[src/rtl/nibble_serial_adder_seq.sv]
// -----------------------------------------------------------------------------
// nibble_serial_adder_seq
//
// Performs a W-bit addition (W = 4*NIBBLES) by driving an external 4-bit
// combinational adder one nibble per cycle, least-significant nibble first,
// and chaining each nibble's carry-out into the next nibble's carry-in.
//
// Ports:
//   clk, rst_n            clock; asynchronous active-low reset
//   in_valid / in_ready   operand handshake (op_a, op_b, op_cin)
//   op_a, op_b [W]        operands, sampled only on the accepting edge
//   op_cin                carry into nibble 0
//   add_a, add_b, add_cin nibble and carry driven to the external adder
//   add_s, add_cout       sum and carry from the external adder (same cycle)
//   out_valid / out_ready result handshake (sum, cout)
//   sum [W], cout         result; {cout,sum} = op_a + op_b + op_cin
//   ovf                   signed overflow flag, present only when the macro
//                         NIBBLE_SERIAL_OVF_FLAG_EN is defined
//
// Parameter NIBBLES: number of 4-bit slices, legal range 1..16.
// Latency: out_valid rises NIBBLES cycles after the accepting edge.
// -----------------------------------------------------------------------------
module nibble_serial_adder_seq #(
    parameter  int NIBBLES = 4,
    localparam int W       = 4 * NIBBLES
) (
    input  logic         clk,
    input  logic         rst_n,
    input  logic         in_valid,
    output logic         in_ready,
    input  logic [W-1:0] op_a,
    input  logic [W-1:0] op_b,
    input  logic         op_cin,
    output logic [3:0]   add_a,
    output logic [3:0]   add_b,
    output logic         add_cin,
    input  logic [3:0]   add_s,
    input  logic         add_cout,
    output logic         out_valid,
    input  logic         out_ready,
`ifdef NIBBLE_SERIAL_OVF_FLAG_EN
    output logic         ovf,
`endif
    output logic [W-1:0] sum,
    output logic         cout
);

    // idx needs at least one bit even when there is a single nibble.
    localparam int            IW   = (NIBBLES > 1) ? $clog2(NIBBLES) : 1;
    localparam logic [IW-1:0] LAST = IW'(NIBBLES - 1);

    typedef enum logic [1:0] {
        st_idle = 2'd0,
        st_run  = 2'd1,
        st_done = 2'd2
    } state_t;

    state_t        state, state_next;
    logic [IW-1:0] idx;
    logic          carry;
    logic [W-1:0]  a_reg, b_reg, sum_reg;
    logic          cout_reg;
`ifdef NIBBLE_SERIAL_OVF_FLAG_EN
    logic          ovf_reg;
`endif

    // ------------------------------------------------------------------
    // State register
    // ------------------------------------------------------------------
    // NOTE: sequential state uses non-blocking assignments so every register
    // samples pre-edge values, independent of block evaluation order.
    always_ff @(posedge clk or negedge rst_n) begin
        if (!rst_n) state <= st_idle;
        else        state <= state_next;
    end

    // ------------------------------------------------------------------
    // Next-state and output decode
    // ------------------------------------------------------------------
    always_comb begin
        // NOTE: every output gets a default first so no path through the
        // case leaves a signal unassigned (which would infer a latch).
        state_next = state;
        in_ready   = 1'b0;
        out_valid  = 1'b0;
        add_a      = 4'h0;
        add_b      = 4'h0;
        add_cin    = 1'b0;

        unique case (state)
            st_idle: begin
                in_ready = 1'b1;
                if (in_valid) state_next = st_run;
            end
            st_run: begin
                add_a   = a_reg[4*int'(idx) +: 4];
                add_b   = b_reg[4*int'(idx) +: 4];
                add_cin = carry;
                if (idx == LAST) state_next = st_done;
            end
            st_done: begin
                out_valid = 1'b1;
                if (out_ready) state_next = st_idle;
            end
            default: state_next = st_idle;
        endcase
    end

    // ------------------------------------------------------------------
    // Datapath: operand capture, nibble-by-nibble sum accumulation
    // ------------------------------------------------------------------
    // NOTE: every datapath register is reset so an aborted operation can
    // never leave stale or partial results on sum/cout.
    always_ff @(posedge clk or negedge rst_n) begin
        if (!rst_n) begin
            idx      <= '0;
            carry    <= 1'b0;
            a_reg    <= '0;
            b_reg    <= '0;
            sum_reg  <= '0;
            cout_reg <= 1'b0;
`ifdef NIBBLE_SERIAL_OVF_FLAG_EN
            ovf_reg  <= 1'b0;
`endif
        end else begin
            unique case (state)
                st_idle: begin
                    if (in_valid) begin
                        a_reg <= op_a;
                        b_reg <= op_b;
                        carry <= op_cin;
                        idx   <= '0;
                    end
                end
                st_run: begin
                    sum_reg[4*int'(idx) +: 4] <= add_s;
                    carry                     <= add_cout;
                    if (idx == LAST) begin
                        // Top nibble: its carry-out is the final carry, and
                        // its sum MSB is the result sign bit.
                        idx      <= '0;
                        cout_reg <= add_cout;
`ifdef NIBBLE_SERIAL_OVF_FLAG_EN
                        ovf_reg  <= (a_reg[W-1] == b_reg[W-1]) &&
                                    (add_s[3] != a_reg[W-1]);
`endif
                    end else begin
                        idx <= idx + 1'b1;
                    end
                end
                default: ;  // st_done holds the result until out_ready
            endcase
        end
    end

    assign sum  = sum_reg;
    assign cout = cout_reg;
`ifdef NIBBLE_SERIAL_OVF_FLAG_EN
    assign ovf  = ovf_reg;
`endif

endmodule

[config.mk]
export PLATFORM = ihp-sg13g2
export DESIGN_NAME = nibble_serial_adder_seq
export DESIGN_NICKNAME = d
export VERILOG_FILES = /design/src/rtl/nibble_serial_adder_seq.sv
export SDC_FILE = /design/constraint.sdc
export NUM_CORES = 1
export LEC_CHECK = 0
export BUFFER_PORTS_ARGS = -buffer_cell sg13g2_buf_2
export CORE_MARGIN = 30
export CORE_UTILIZATION = 25
export DETAILED_ROUTE_END_ITERATION = 10
export PLACE_DENSITY = 0.46
export SLEW_MARGIN = 10
export SYNTH_ARGS = -nofsm -noshare
export SYNTH_HDL_FRONTEND = slang
export SYNTH_SLANG_ARGS = --single-unit
[constraint.sdc]
create_clock -name clk -period 2.3 [get_ports clk]
set_input_delay 0.115 -clock clk [delete_from_list [all_inputs] [get_ports clk]]
set_output_delay 0.115 -clock clk [all_outputs]
set_load 0.1 [all_outputs]
# After elaboration in Yosys (flattened, before gate mapping)
# Cells that the tools add are included.
# totals
register_bits	54
wordCells	40
# op_classes
add_sub_neg	2
n_eq_ne	6
shifts	4
muxes	15
reduce_logical	6
# ops
op	count
$neg 4->33	1
$shift 4x33->16 const A	1
$shiftx 4x33->16	1
$shiftx 16x5->4	2
$bwmux 16	1
$mux 2	5
$mux 4	2
$ne 2x2->1 const B	3
$pmux 2 s3	1
$reduce_and 2->1	3
$eq 2x2->1 const B	2
$mux 1	4
$pmux 2 s2	1
$reduce_and 3->1	1
$add 2x1->2 const B	1
$eq 2x1->1 const B	1
$logic_not 2->1	1
$pmux 1 s2	1
$reduce_bool 2->1	1

# Longest topological paths before layout
# Gate-level depths: netlist (run 1).
# depth
ltp_word	3
ltp_mapped	4
ltp_nobuf	3

# Least setup slack after synthesis (run 1)
# No wires, ideal clock.
# synth_path
kind	register to register
from	reg state[1]
to	reg state[1]
setup_time_ps	122
t_arrival_ps	1132
path_slack_ps	1046
stages_incl_launch_ff	4
n_path_buf	0
period_less_slack_ps	1254
cell_sequence	dfrbpq_1 nor2b_1 nand2b_1 nand2b_1
# synth_via
elab_chain_len	3
# synth_lines
item	line	source
from (decl)	58	state_t state, state_next;
from (signal assigned)	73	if (!rst_n) state <= st_idle;
from (signal assigned)	74	else state <= state_next;
$eq 2x1->1, or another cell as far along	90	unique case (state)
$ne 2x2->1 (no source line)	n/a	
$reduce_and 3->1 (no source line)	n/a	
# Several ways; a longest one is shown, not always the timed one.
# A chain may end at the register's enable or synchronous reset.

# Final worst setup path (run 1)
# layout_path
from	reg idx[0]
to	out add_b[0]
# layout_via
elab_chain_len	2
# layout_lines
item	line	source
from (decl)	59	logic [IW-1:0] idx;
from (signal assigned)	148	idx <= idx + 1'b1;
$shiftx 16x5->4	97	add_b = b_reg[4*int'(idx) +: 4];
$mux 4	90	
to (decl)	35	output logic [3:0] add_b,
# Every way passes these cells.

==> results of run 1 <==
==> metrics by stage <==
stage | cell area, um2 | total power [mW] | setup slack [ps] | cells | hold slack (ps)
floorplan | 4310 | 3.82 | 1050 | 154 | 212
global placement | 4900 | 4.24 | 953 | 229 | 307
detailed placement | 4900 | 4.22 | 932 | 229 | 308
CTS | 5040 | 4.57 | 647 | 240 | 52.8
global route | 5040 | 4.71 | 595 | 240 | 35.8
finish | 5040 | 4.51 | 699 | 240 | 66.1
==> per-layer routing <==
metal	vias up	routed length, um	GRT usage, %
Metal1	776	-	-
Metal3	5	4790	6.58
Metal2	647	4320	7.18
Metal4	0	11	0
Metal5	-	0	0
==> cells by family after synthesis <==
logic type             count (synthesis)  synth area share [%]
buffers and inverters                  9                  3.33
DFF                                   54                  61.4
AOI/OAI and AO/OA                      6                  1.31
and+or+nand+nor                       28                  6.07
muxes                                 57                  27.9
==> Yosys cell counts, drive strengths merged <==
| master | number | area share (%) |
|---|---|---|
| dfrbpq | 54 | 61 |
| mux2 | 49 | 21 |
| and2 | 12 | 2.5 |
| buf | 9 | 3.3 |
| mux4 | 8 | 7.1 |
| o21ai | 5 | 1.1 |
| nand2 | 4 | 0.84 |
| nor2b | 4 | 0.93 |
| nand2b | 3 | 0.63 |
| nand3 | 2 | 0.42 |
| nor2 | 2 | 0.42 |
| a22oi | 1 | 0.25 |
| or3 | 1 | 0.29 |
==> area by class of cell <==
cell class                      instances  area share (%)
Timing Repair Buffer                   84            14.6
Clock inverter                          2           0.216
Clock buffer                            9            2.59
Multi-Input combinational cell         91            30.1
Sequential cell                        54            52.5
==> power by group through the flow <==
stage	clock (mW)	combinational [mW]	sequential, mW
after floorplan	0	1.26	2.56
after global placement	0	2.10	2.14
after detailed placement	0	2.10	2.13
after CTS	0.357	2.11	2.11
after global routing	0.392	2.18	2.14
final	0.344	2.06	2.10
==> worst register-to-register path, stage delays in order (launching register included) <==
cell and delay (ps):
dfrbpq_1 280, nor2_2 90, nand2_2 90, buf_1 180, buf_1 250, mux2_2 230
==> worst min path at each step <==
stage                   from         to  slack, ps  cells past startpoint
global placement     sum[14]    sum[14]        310                      1
global route        op_a[13]  a_reg[13]         40                      2
detailed placement   op_b[0]   b_reg[0]        310                      2
CTS                 op_a[14]  a_reg[14]         50                      2
finish              add_cout      carry         70                      3
floorplan              rst_n   a_reg[0]        210                      0
==> results.sh, run 1 <==
export IMPL_status="finished, final reports clean"
export IMPL_power_internal_mw=2.79
export IMPL_setup_viol=0
export IMPL_fin_nets=282
export IMPL_cp_arrival_ps=1490
export IMPL_tap_cells=0
export IMPL_syn2layout_area_growth_pct=17.0
export IMPL_vias=1428
export IMPL_slowest_stage="buf_1"
export IMPL_cpLargestDelayFamily="buffers and inverters"
export IMPL_comb_power_share_pct=45.8
export IMPL_overflow=0
export IMPL_io_pins=70
export IMPL_path_max_fanout=8
export IMPL_crit_chain="buf_1 -> mux4_1 -> and2_1 -> buf_2"
export IMPL_power_leakage_nw=762
export IMPL_multiInputGateArea_mm2=0.00152
export IMPL_clock_latency_ps=230
export IMPL_nFillCells=1100
export IMPL_clk_pin_slew_worst_paths_ps=50
export IMPL_rr_endpoint="a_reg[4]"
export IMPL_ys_seq_area_share_pct=61.4
export IMPL_drt_pass1_iterations=4
export IMPL_ctsRootBufferMaster="buf_4"
export IMPL_ys_ff_latch=54
export IMPL_grt_pass1_wl_mm=13.2
export IMPL_initial_core_util_pct=25.7
export IMPL_r2r_setup_slack_ps=1070
export IMPL_hold_violations=0
export IMPL_syn_area_per_cell_um2=28.0
export IMPL_antenna_found_initial=0
export IMPL_ff_latch_area_mm2=0.00265
export IMPL_syn_nets=196
export IMPL_hpwl_mm=7.42
export IMPL_fin_crit_sh_pct=69.6
export IMPL_crit_path_max_incr_delay_ps=350
export IMPL_vdd_drop_max_mv=3.70
export IMPL_swShare_pct=38.1
export IMPL_maxCapViolCount=0
export IMPL_endpoint_kind="output port"
export IMPL_utilization_pct=30.0
export IMPL_fanout_violations=0
export IMPL_netSwitchingPower_mw=1.72
export IMPL_die_area_mm2=0.0366
export IMPL_synth_area_mm2=0.00431
export IMPL_crit_path_end="add_b[0]"
export IMPL_synth_cells=154
export IMPL_postCtsResizedCells=0
export IMPL_cts_tree="built"
export IMPL_power_frac_clock_pct=7.6
export IMPL_hp_class="primary input to flop"
export IMPL_cts_sinks=54
export IMPL_cts_max_level=3
export IMPL_cts_setup_buffers=0
export IMPL_path_class="flop to output port"
export IMPL_skew_ps=4.54
export IMPL_antenna_cells=0
export IMPL_cts_hold_fix_buffers=0
export IMPL_vias_per_cell=5.95
export IMPL_slew_limit_headroom_pct=85.5
export IMPL_crit_cells=4
export IMPL_drive_gt1_share_pct=35.4
export IMPL_rsz0062_at_grt="no"
export IMPL_grtUsageTotal_pct=3.44
export IMPL_max_freq_ghz=0.624
export IMPL_power_density_mw_per_mm2=894
export IMPL_clockBufferDepth=2
export IMPL_core_mm2=0.0168
export IMPL_place_gp_congestion=0.546
export IMPL_rr_worst_depth=5
export IMPL_fin_crit_ps=1600
export IMPL_drv_slew=0
export IMPL_ys_warn_count=1
export IMPL_drtIter0Drc=63
export IMPL_placementRows=34
export IMPL_wl_per_cell_um=38.0
export IMPL_worst_path_buf_inv=2
export IMPL_port_buffers=69
export IMPL_antenna_left=0
export IMPL_drcViolationCount=0
export IMPL_final_common_cell="buf_2"
export IMPL_tns_ps=0
export IMPL_p_seq_share_pct=46.6
export IMPL_start_kind="flop"
export IMPL_r2r_start="state[1]"
export IMPL_first_global_vias=1728
export IMPL_synth_cell_type_count=20
export IMPL_grt_max_degree=9
export IMPL_routed_wl_mm=9.12
export IMPL_die_h_um=191
export IMPL_die_width_um=191
export IMPL_startpoint="idx[0]"
export IMPL_final_cell_mix="buf_2 (69), dfrbpq_1 (54), mux2_1 (46)"
export IMPL_max_slew_worst_pin_slew_ps=364
export IMPL_cp_data_required_time_ps=2180
export IMPL_cts_buffers=9
Note: power is estimated with default switching activity, not from simulation.
==> inputs of run 2 (changes only) <==
- ABC_AREA: default -> 1
- PLACE_DENSITY: 0.46 -> 0.47
- clock period: 2.3 -> 1.3 ns (I/O delays scaled with it)
==> run 2 against run 1 <==
Compared with the run above: combinational power rose by 98%; clock power rose by 82%; sequential cell count did not move; wire length rose by 19%; clock skew rose by 1.9 ps; first-iteration DRC count fell by 19%; design area rose by 23%; synthesized cell count rose by 94%; power rose by 86%; critical path type unchanged; critical endpoint is now add_b[2]; largest power group is now combinational logic.
==> results.sh, run 2 <==
export IMPL_path_max_fanout=7
export IMPL_r2r_start="state[0]"
export IMPL_synthTopCellsByArea="dfrbpq_1 (58%), nand2_1 (13%), o21ai_1 (10%)"
export IMPL_cp_arrival_ps=1130
export IMPL_crit_path_max_incr_delay_ps=240
export IMPL_total_power_mw=8.37
export IMPL_vdd_drop_max_mv=18.6
export IMPL_synth_most_common_cell="nand2_1"
export IMPL_slowest_stage="dfrbpq_1"
export IMPL_first_global_vias=2472
export IMPL_fin_nets=468
export IMPL_clockBufferDepth=2
export IMPL_synth_cells=299
export IMPL_clock_latency_ps=240
export IMPL_placementRows=35
export IMPL_vias_per_cell=5.27
export IMPL_tap_cells=0
export IMPL_nFillCells=1202
export IMPL_cp_data_required_time_ps=1240
export IMPL_p_seq_share_pct=43.8
export IMPL_dp_cells=390
export IMPL_multiInputGateArea_mm2=0.00158
export IMPL_port_buffers=69
export IMPL_placed_area_mm2=0.00562
export IMPL_status="finished, final reports clean"
export IMPL_ctsRootBufferMaster="buf_4"
export IMPL_fanout_violations=0
export IMPL_syn_nets=341
export IMPL_hp_class="primary input to flop"
export IMPL_fin_cells=426
export IMPL_cts_tree="built"
export IMPL_die_h_um=195
export IMPL_grtUsageTotal_pct=3.83
export IMPL_rr_endpoint="sum[6]"
export IMPL_io_pins=70
export IMPL_start_kind="flop"
export IMPL_die_width_um=195
export IMPL_vias=2246
export IMPL_hpwl_mm=8.86
export IMPL_clk_pin_slew_worst_paths_ps=50
export IMPL_wl_metal2_mm=5.05
export IMPL_stdcell_area_mm2=0.00619
export IMPL_cts_max_level=3
export IMPL_wl_per_cell_um=25.5
export IMPL_antenna_left=0
export IMPL_synth_area_mm2=0.00458
export IMPL_startpoint="state[0]"
export IMPL_cts_sinks=54
export IMPL_hold_violations=0
export IMPL_cpLargestDelayFamily="buffers and inverters"
export IMPL_cts_buffers=9
export IMPL_r2r_setup_slack_ps=280
export IMPL_syn2layout_area_growth_pct=35.1
export IMPL_core_mm2=0.0178
export IMPL_drcViolationCount=0
export IMPL_worst_path_buf_inv=3
export IMPL_place_gp_congestion=0.528
export IMPL_swShare_pct=39.9
export IMPL_syn_area_per_cell_um2=15.3
export IMPL_max_slew_worst_pin_slew_ps=231
export IMPL_antenna_found_initial=0
export IMPL_max_freq_ghz=0.836
export IMPL_endpoint_kind="output port"
export IMPL_synth_cell_type_count=17
export IMPL_ff_latch_area_mm2=0.00265
export IMPL_holdPathStages=3
export IMPL_routed_wl_mm=10.8
export IMPL_synthTopCellsByCount="nand2_1 (85), dfrbpq_1 (54), o21ai_1 (51), inv_1 (40), nand3_1 (25)"
export IMPL_metal4WireLength_um=114
export IMPL_initial_core_util_pct=25.7
export IMPL_crit_chain="nand2_1 -> inv_2 -> buf_1 -> nor2b_2 -> buf_16"
export IMPL_fin_crit_ps=1200
export IMPL_drt_pass1_iterations=4
export IMPL_fin_crit_sh_pct=92.0
export IMPL_top_layer="Metal5"
export IMPL_setup_viol=0
export IMPL_ys_warn_count=1
export IMPL_power_internal_mw=5.02
export IMPL_yosysTopAreaCellShare_pct=57.7
export IMPL_comb_power_share_pct=48.7
export IMPL_netSwitchingPower_mw=3.34
export IMPL_final_common_cell="nand2_1"
export IMPL_yosysTopAreaCell="dfrbpq_1"
export IMPL_hold_start="op_a[12]"
export IMPL_final_cell_mix="nand2_1 (85), buf_2 (67), dfrbpq_1 (52)"
export IMPL_rr_worst_depth=5
export IMPL_maxCapViolCount=0
export IMPL_drtIter0Drc=51
export IMPL_drive_gt1_share_pct=24.2
export IMPL_skew_ps=6.45
export IMPL_path_class="flop to output port"
export IMPL_power_density_mw_per_mm2=1350
export IMPL_ys_seq_area_share_pct=57.7
export IMPL_slew_limit_headroom_pct=90.8
export IMPL_routed_wl_metal3_mm=5.67
export IMPL_synth_ff_type="dfrbpq_1"
export IMPL_grt_max_degree=9
export IMPL_antenna_cells=0
export IMPL_hold_ws_ps=7.96
export IMPL_overflow=0
export IMPL_drv_slew=0
export IMPL_die_area_mm2=0.0382
export IMPL_ys_ff_latch=54
export IMPL_power_leakage_nw=762
export IMPL_power_frac_clock_pct=7.5
export IMPL_grt_pass1_wl_mm=16.3
export IMPL_min_to="a_reg[12]"
## run 2: changes by cell type after synthesis, sizes merged, moves of 4 or more
cell / change
o21ai: +46
and2: -12
mux4: -8
nor2b: +5
nor2: +12
inv: +42
nand2: +84
nand3: +23
mux2: -49
buf: +4
## run 2: worst max path at each step
stage | endpoint | slack (ps) | cells past startpoint
floorplan | add_a[2] | 20 | 6
global placement | add_b[1] | 260 | 7
detailed placement | add_b[3] | 230 | 7
CTS | add_a[0] | 0.9 | 6
global route | add_b[0] | -0.05 | 5
finish | add_b[2] | 100 | 5
## run 2: area by class of cell
class	instances	share of cell area [%]
Clock inverter	2	0.176
Clock buffer	9	2.11
Timing Repair Buffer	129	25.5
Multi-Input combinational cell	190	25.6
Inverter	42	3.87
Sequential cell	54	42.8
## run 2: power groups by stage
stage / clock, mW / combinational [mW] / sequential [mW]
finish: 0.627 / 4.08 / 3.66
global route: 0.702 / 4.38 / 3.73
CTS: 0.649 / 4.09 / 3.67
detailed placement: 0 / 3.99 / 3.70
global placement: 0 / 3.99 / 3.69
floorplan: 0 / 1.83 / 4.44
## run 2: per-layer routing
metal | GRT usage [%] | vias up
Metal5 | 0 | -
Metal4 | 0 | 2
Metal2 | 8.02 | 991
Metal1 | - | 1233
Metal3 | 7.34 | 20
## run 2: kinds of logic (layout without fill, tap and decap cells)
| kind of cell | Yosys count | after routing | synth area share, % |
|---|---|---|---|
| simple gates | 138 | 138 | 23.7 |
| buf+inv | 55 | 182 | 8.31 |
| flops | 54 | 54 | 57.7 |
| compound gates | 52 | 52 | 10.3 |
## run 2: repair_timing
item / 4_1_cts / 5_1_grt
setup buffers: 0 / 2
hold buffers: 21 / 2
resized for setup: 5 / 9
setup endpoints to repair: 4 / 8
endpoints found under the hold margin: 21 / 2
pin swaps: 1 / 1
## run 2: tightest hold or removal path: cells and delay by family
kind,cells,cell delay (ps)
buffers and inverters,2,100
AO/OA/AOI/OAI,1,50
## run 2: per-stage QoR
stage / worst slack [ps] / TNS (ps) / utilization, %
CTS: 0.911 / 0 / 34.3
floorplan: 17.6 / 0 / -
finish: 104 / 0 / 34.7
global route: -0.0548 / -0.0548 / 34.7
global placement: 258 / 0 / 31.5
detailed placement: 234 / 0 / 31.5
==> inputs of run 3 (changes only) <==
- BUFFER_PORTS_ARGS: -buffer_cell sg13g2_buf_2 -> default
- CORE_UTILIZATION: 25 -> 49
- DONT_BUFFER_PORTS: default -> 1
- PLACE_DENSITY: 0.47 -> 0.72
==> run 3 against run 2 <==
Compared with the run above: power decreased by 5.8%; register-to-register slack worse by 20 ps; fmax about the same; core utilization increased by 29 points; sequential cell count unchanged; largest cell class unchanged; the flow now finishes with violations (fanout limit); sequential share of layout area up 3.3 points; first-iteration DRC count is 100% higher; setup slack better by 1.0 ps; critical path depth is 2 higher.
==> results.sh, run 3 (synthesized netlist as in run 2, its figures left out) <==
export IMPL_status="finished with violations"
export IMPL_violations="fanout limit"
export IMPL_fanout_violations=1
export IMPL_final_common_cell="nand2_1"
export IMPL_drt_pass1_iterations=4
export IMPL_clk_pin_slew_worst_paths_ps=50
export IMPL_slowest_stage="dfrbpq_2"
export IMPL_clock_latency_ps=230
export IMPL_total_power_mw=7.88
export IMPL_grtUsageTotal_pct=5.38
export IMPL_drcViolationCount=0
export IMPL_rr_endpoint="sum[14]"
export IMPL_drv_slew=0
export IMPL_cts_setup_buffers=0
export IMPL_hold_ws_ps=17.9
export IMPL_setup_viol=0
export IMPL_endpoint_kind="output port"
export IMPL_die_area_mm2=0.0246
export IMPL_rr_worst_depth=5
export IMPL_fin_crit_sh_pct=91.9
export IMPL_cts_buffers=9
export IMPL_min_to="carry"
export IMPL_place_ws_ps=189
export IMPL_place_gp_congestion=0.524
export IMPL_holdPathStages=4
export IMPL_utilization_pct=63.4
export IMPL_power_leakage_nw=243
export IMPL_path_class="flop to output port"
export IMPL_wl_per_cell_um=25.1
export IMPL_port_buffers=0
export IMPL_antenna_left=0
export IMPL_r2r_setup_slack_ps=260
export IMPL_maxCapViolCount=0
export IMPL_crit_path_max_incr_delay_ps=230
export IMPL_fin_cells=385
export IMPL_rsz0062_at_grt="no"
export IMPL_fin_crit_ps=1190
export IMPL_start_kind="flop"
export IMPL_clockBufferDepth=2
export IMPL_crit_chain="buf_2 -> buf_2 -> nand3_1 -> nand2_1 -> nor2_1 -> nor2b_1 -> buf_8"
export IMPL_hold_violations=0
export IMPL_vias=2164
export IMPL_dp_cells=337
export IMPL_placementRows=25
export IMPL_drtIter0Drc=104
export IMPL_cts_sinks=54
export IMPL_worst_slack_ps=105
export IMPL_die_width_um=157
export IMPL_cp_arrival_ps=1130
export IMPL_hp_class="primary input to flop"
export IMPL_final_cell_mix="nand2_1 (85), dfrbpq_1 (52), o21ai_1 (51)"
export IMPL_drive_gt1_share_pct=10.1
export IMPL_overflow=0
export IMPL_slew_limit_headroom_pct=82.8
export IMPL_initial_core_util_pct=50.5
export IMPL_cts_max_level=3
export IMPL_ctsRootBufferMaster="buf_4"
export IMPL_vdd_drop_max_mv=16.0
export IMPL_startpoint="idx[0]"
export IMPL_antenna_cells=0
export IMPL_skew_ps=4.41
export IMPL_max_slew_worst_pin_slew_ps=431
export IMPL_path_max_fanout=8
export IMPL_placed_area_mm2=0.00495
export IMPL_antenna_found_initial=0
export IMPL_io_pins=70
export IMPL_fin_nets=427
export IMPL_tap_cells=0
export IMPL_die_h_um=157
export IMPL_grt_max_degree=55
export IMPL_hold_start="op_cin"
export IMPL_grt_pass1_wl_mm=14.4
export IMPL_cts_tree="built"
export IMPL_tns_ps=0
export IMPL_max_freq_ghz=0.837
export IMPL_core_mm2=0.00907
export IMPL_power_density_mw_per_mm2=1370
export IMPL_crit_top_cell="buf_2"
export IMPL_first_global_vias=2177
export IMPL_cp_data_required_time_ps=1240
export IMPL_hpwl_mm=7.42
export IMPL_stdcell_area_mm2=0.00575
export IMPL_syn2layout_area_growth_pct=25.5
export IMPL_vias_per_cell=5.62
export IMPL_r2r_start="state[0]"
export IMPL_routed_wl_mm=9.67
==> run 3: cell count changes in the layout (fill, tap and decap cells not counted) <==
cell	before	now
buf_2	67	8
dlygate4sd3_1	23	36
buf_8	0	8
buf_16	8	1
nor2b_1	2	7
nor2b_2	7	2
buf_1	30	33
inv_1	40	42
inv_2	3	1
buf_4	10	11
==> run 3: cell type report <==
type	count	area, um2
repair buffers	88	1160
clock inverters	2	10.9
multi-input cells	190	1560
inverters	42	236
clock buffers	9	131
fillers	482	3320
flip-flops and latches	54	2650
==> run 3: worst max-delay path by stage <==
stage          endpoint  slack [ps]  cells after the start
3_3_place_gp   add_b[0]         250                      7
3_5_place_dp    sum[14]         190                      5
4_1_cts        add_b[0]          40                      7
6_report       add_b[2]         110                      7
2_1_floorplan  add_a[2]          20                      6
5_1_grt        add_a[0]           4                      7
==> run 3: where the power goes <==
group	switching [mW]	internal [mW]
sequential	0.305	3.36
combinational	2.58	1.04
clock	0.341	0.260
total	3.23	4.65
==> run 3: routing by layer <==
layer	wire length (um)	GRT usage (%)
Metal5	2	0
Metal4	180	0
Metal3	4390	8.79
Metal2	5100	13.2
==> run 3: critical path: cells and delay by family (launching register included) <==
kind / cells / cell delay [ps]
buffers and inverters: 3 / 390
DFF: 1 / 230
and+or+nand+nor: 4 / 270
==> run 3: timing repair <==
| item | in CTS | in global routing |
|---|---|---|
| hold endpoints to repair | 89 | 55 |
| setup endpoints to repair | 4 | 8 |
| gates resized for setup | 4 | 7 |
| hold buffers | 35 | 2 |
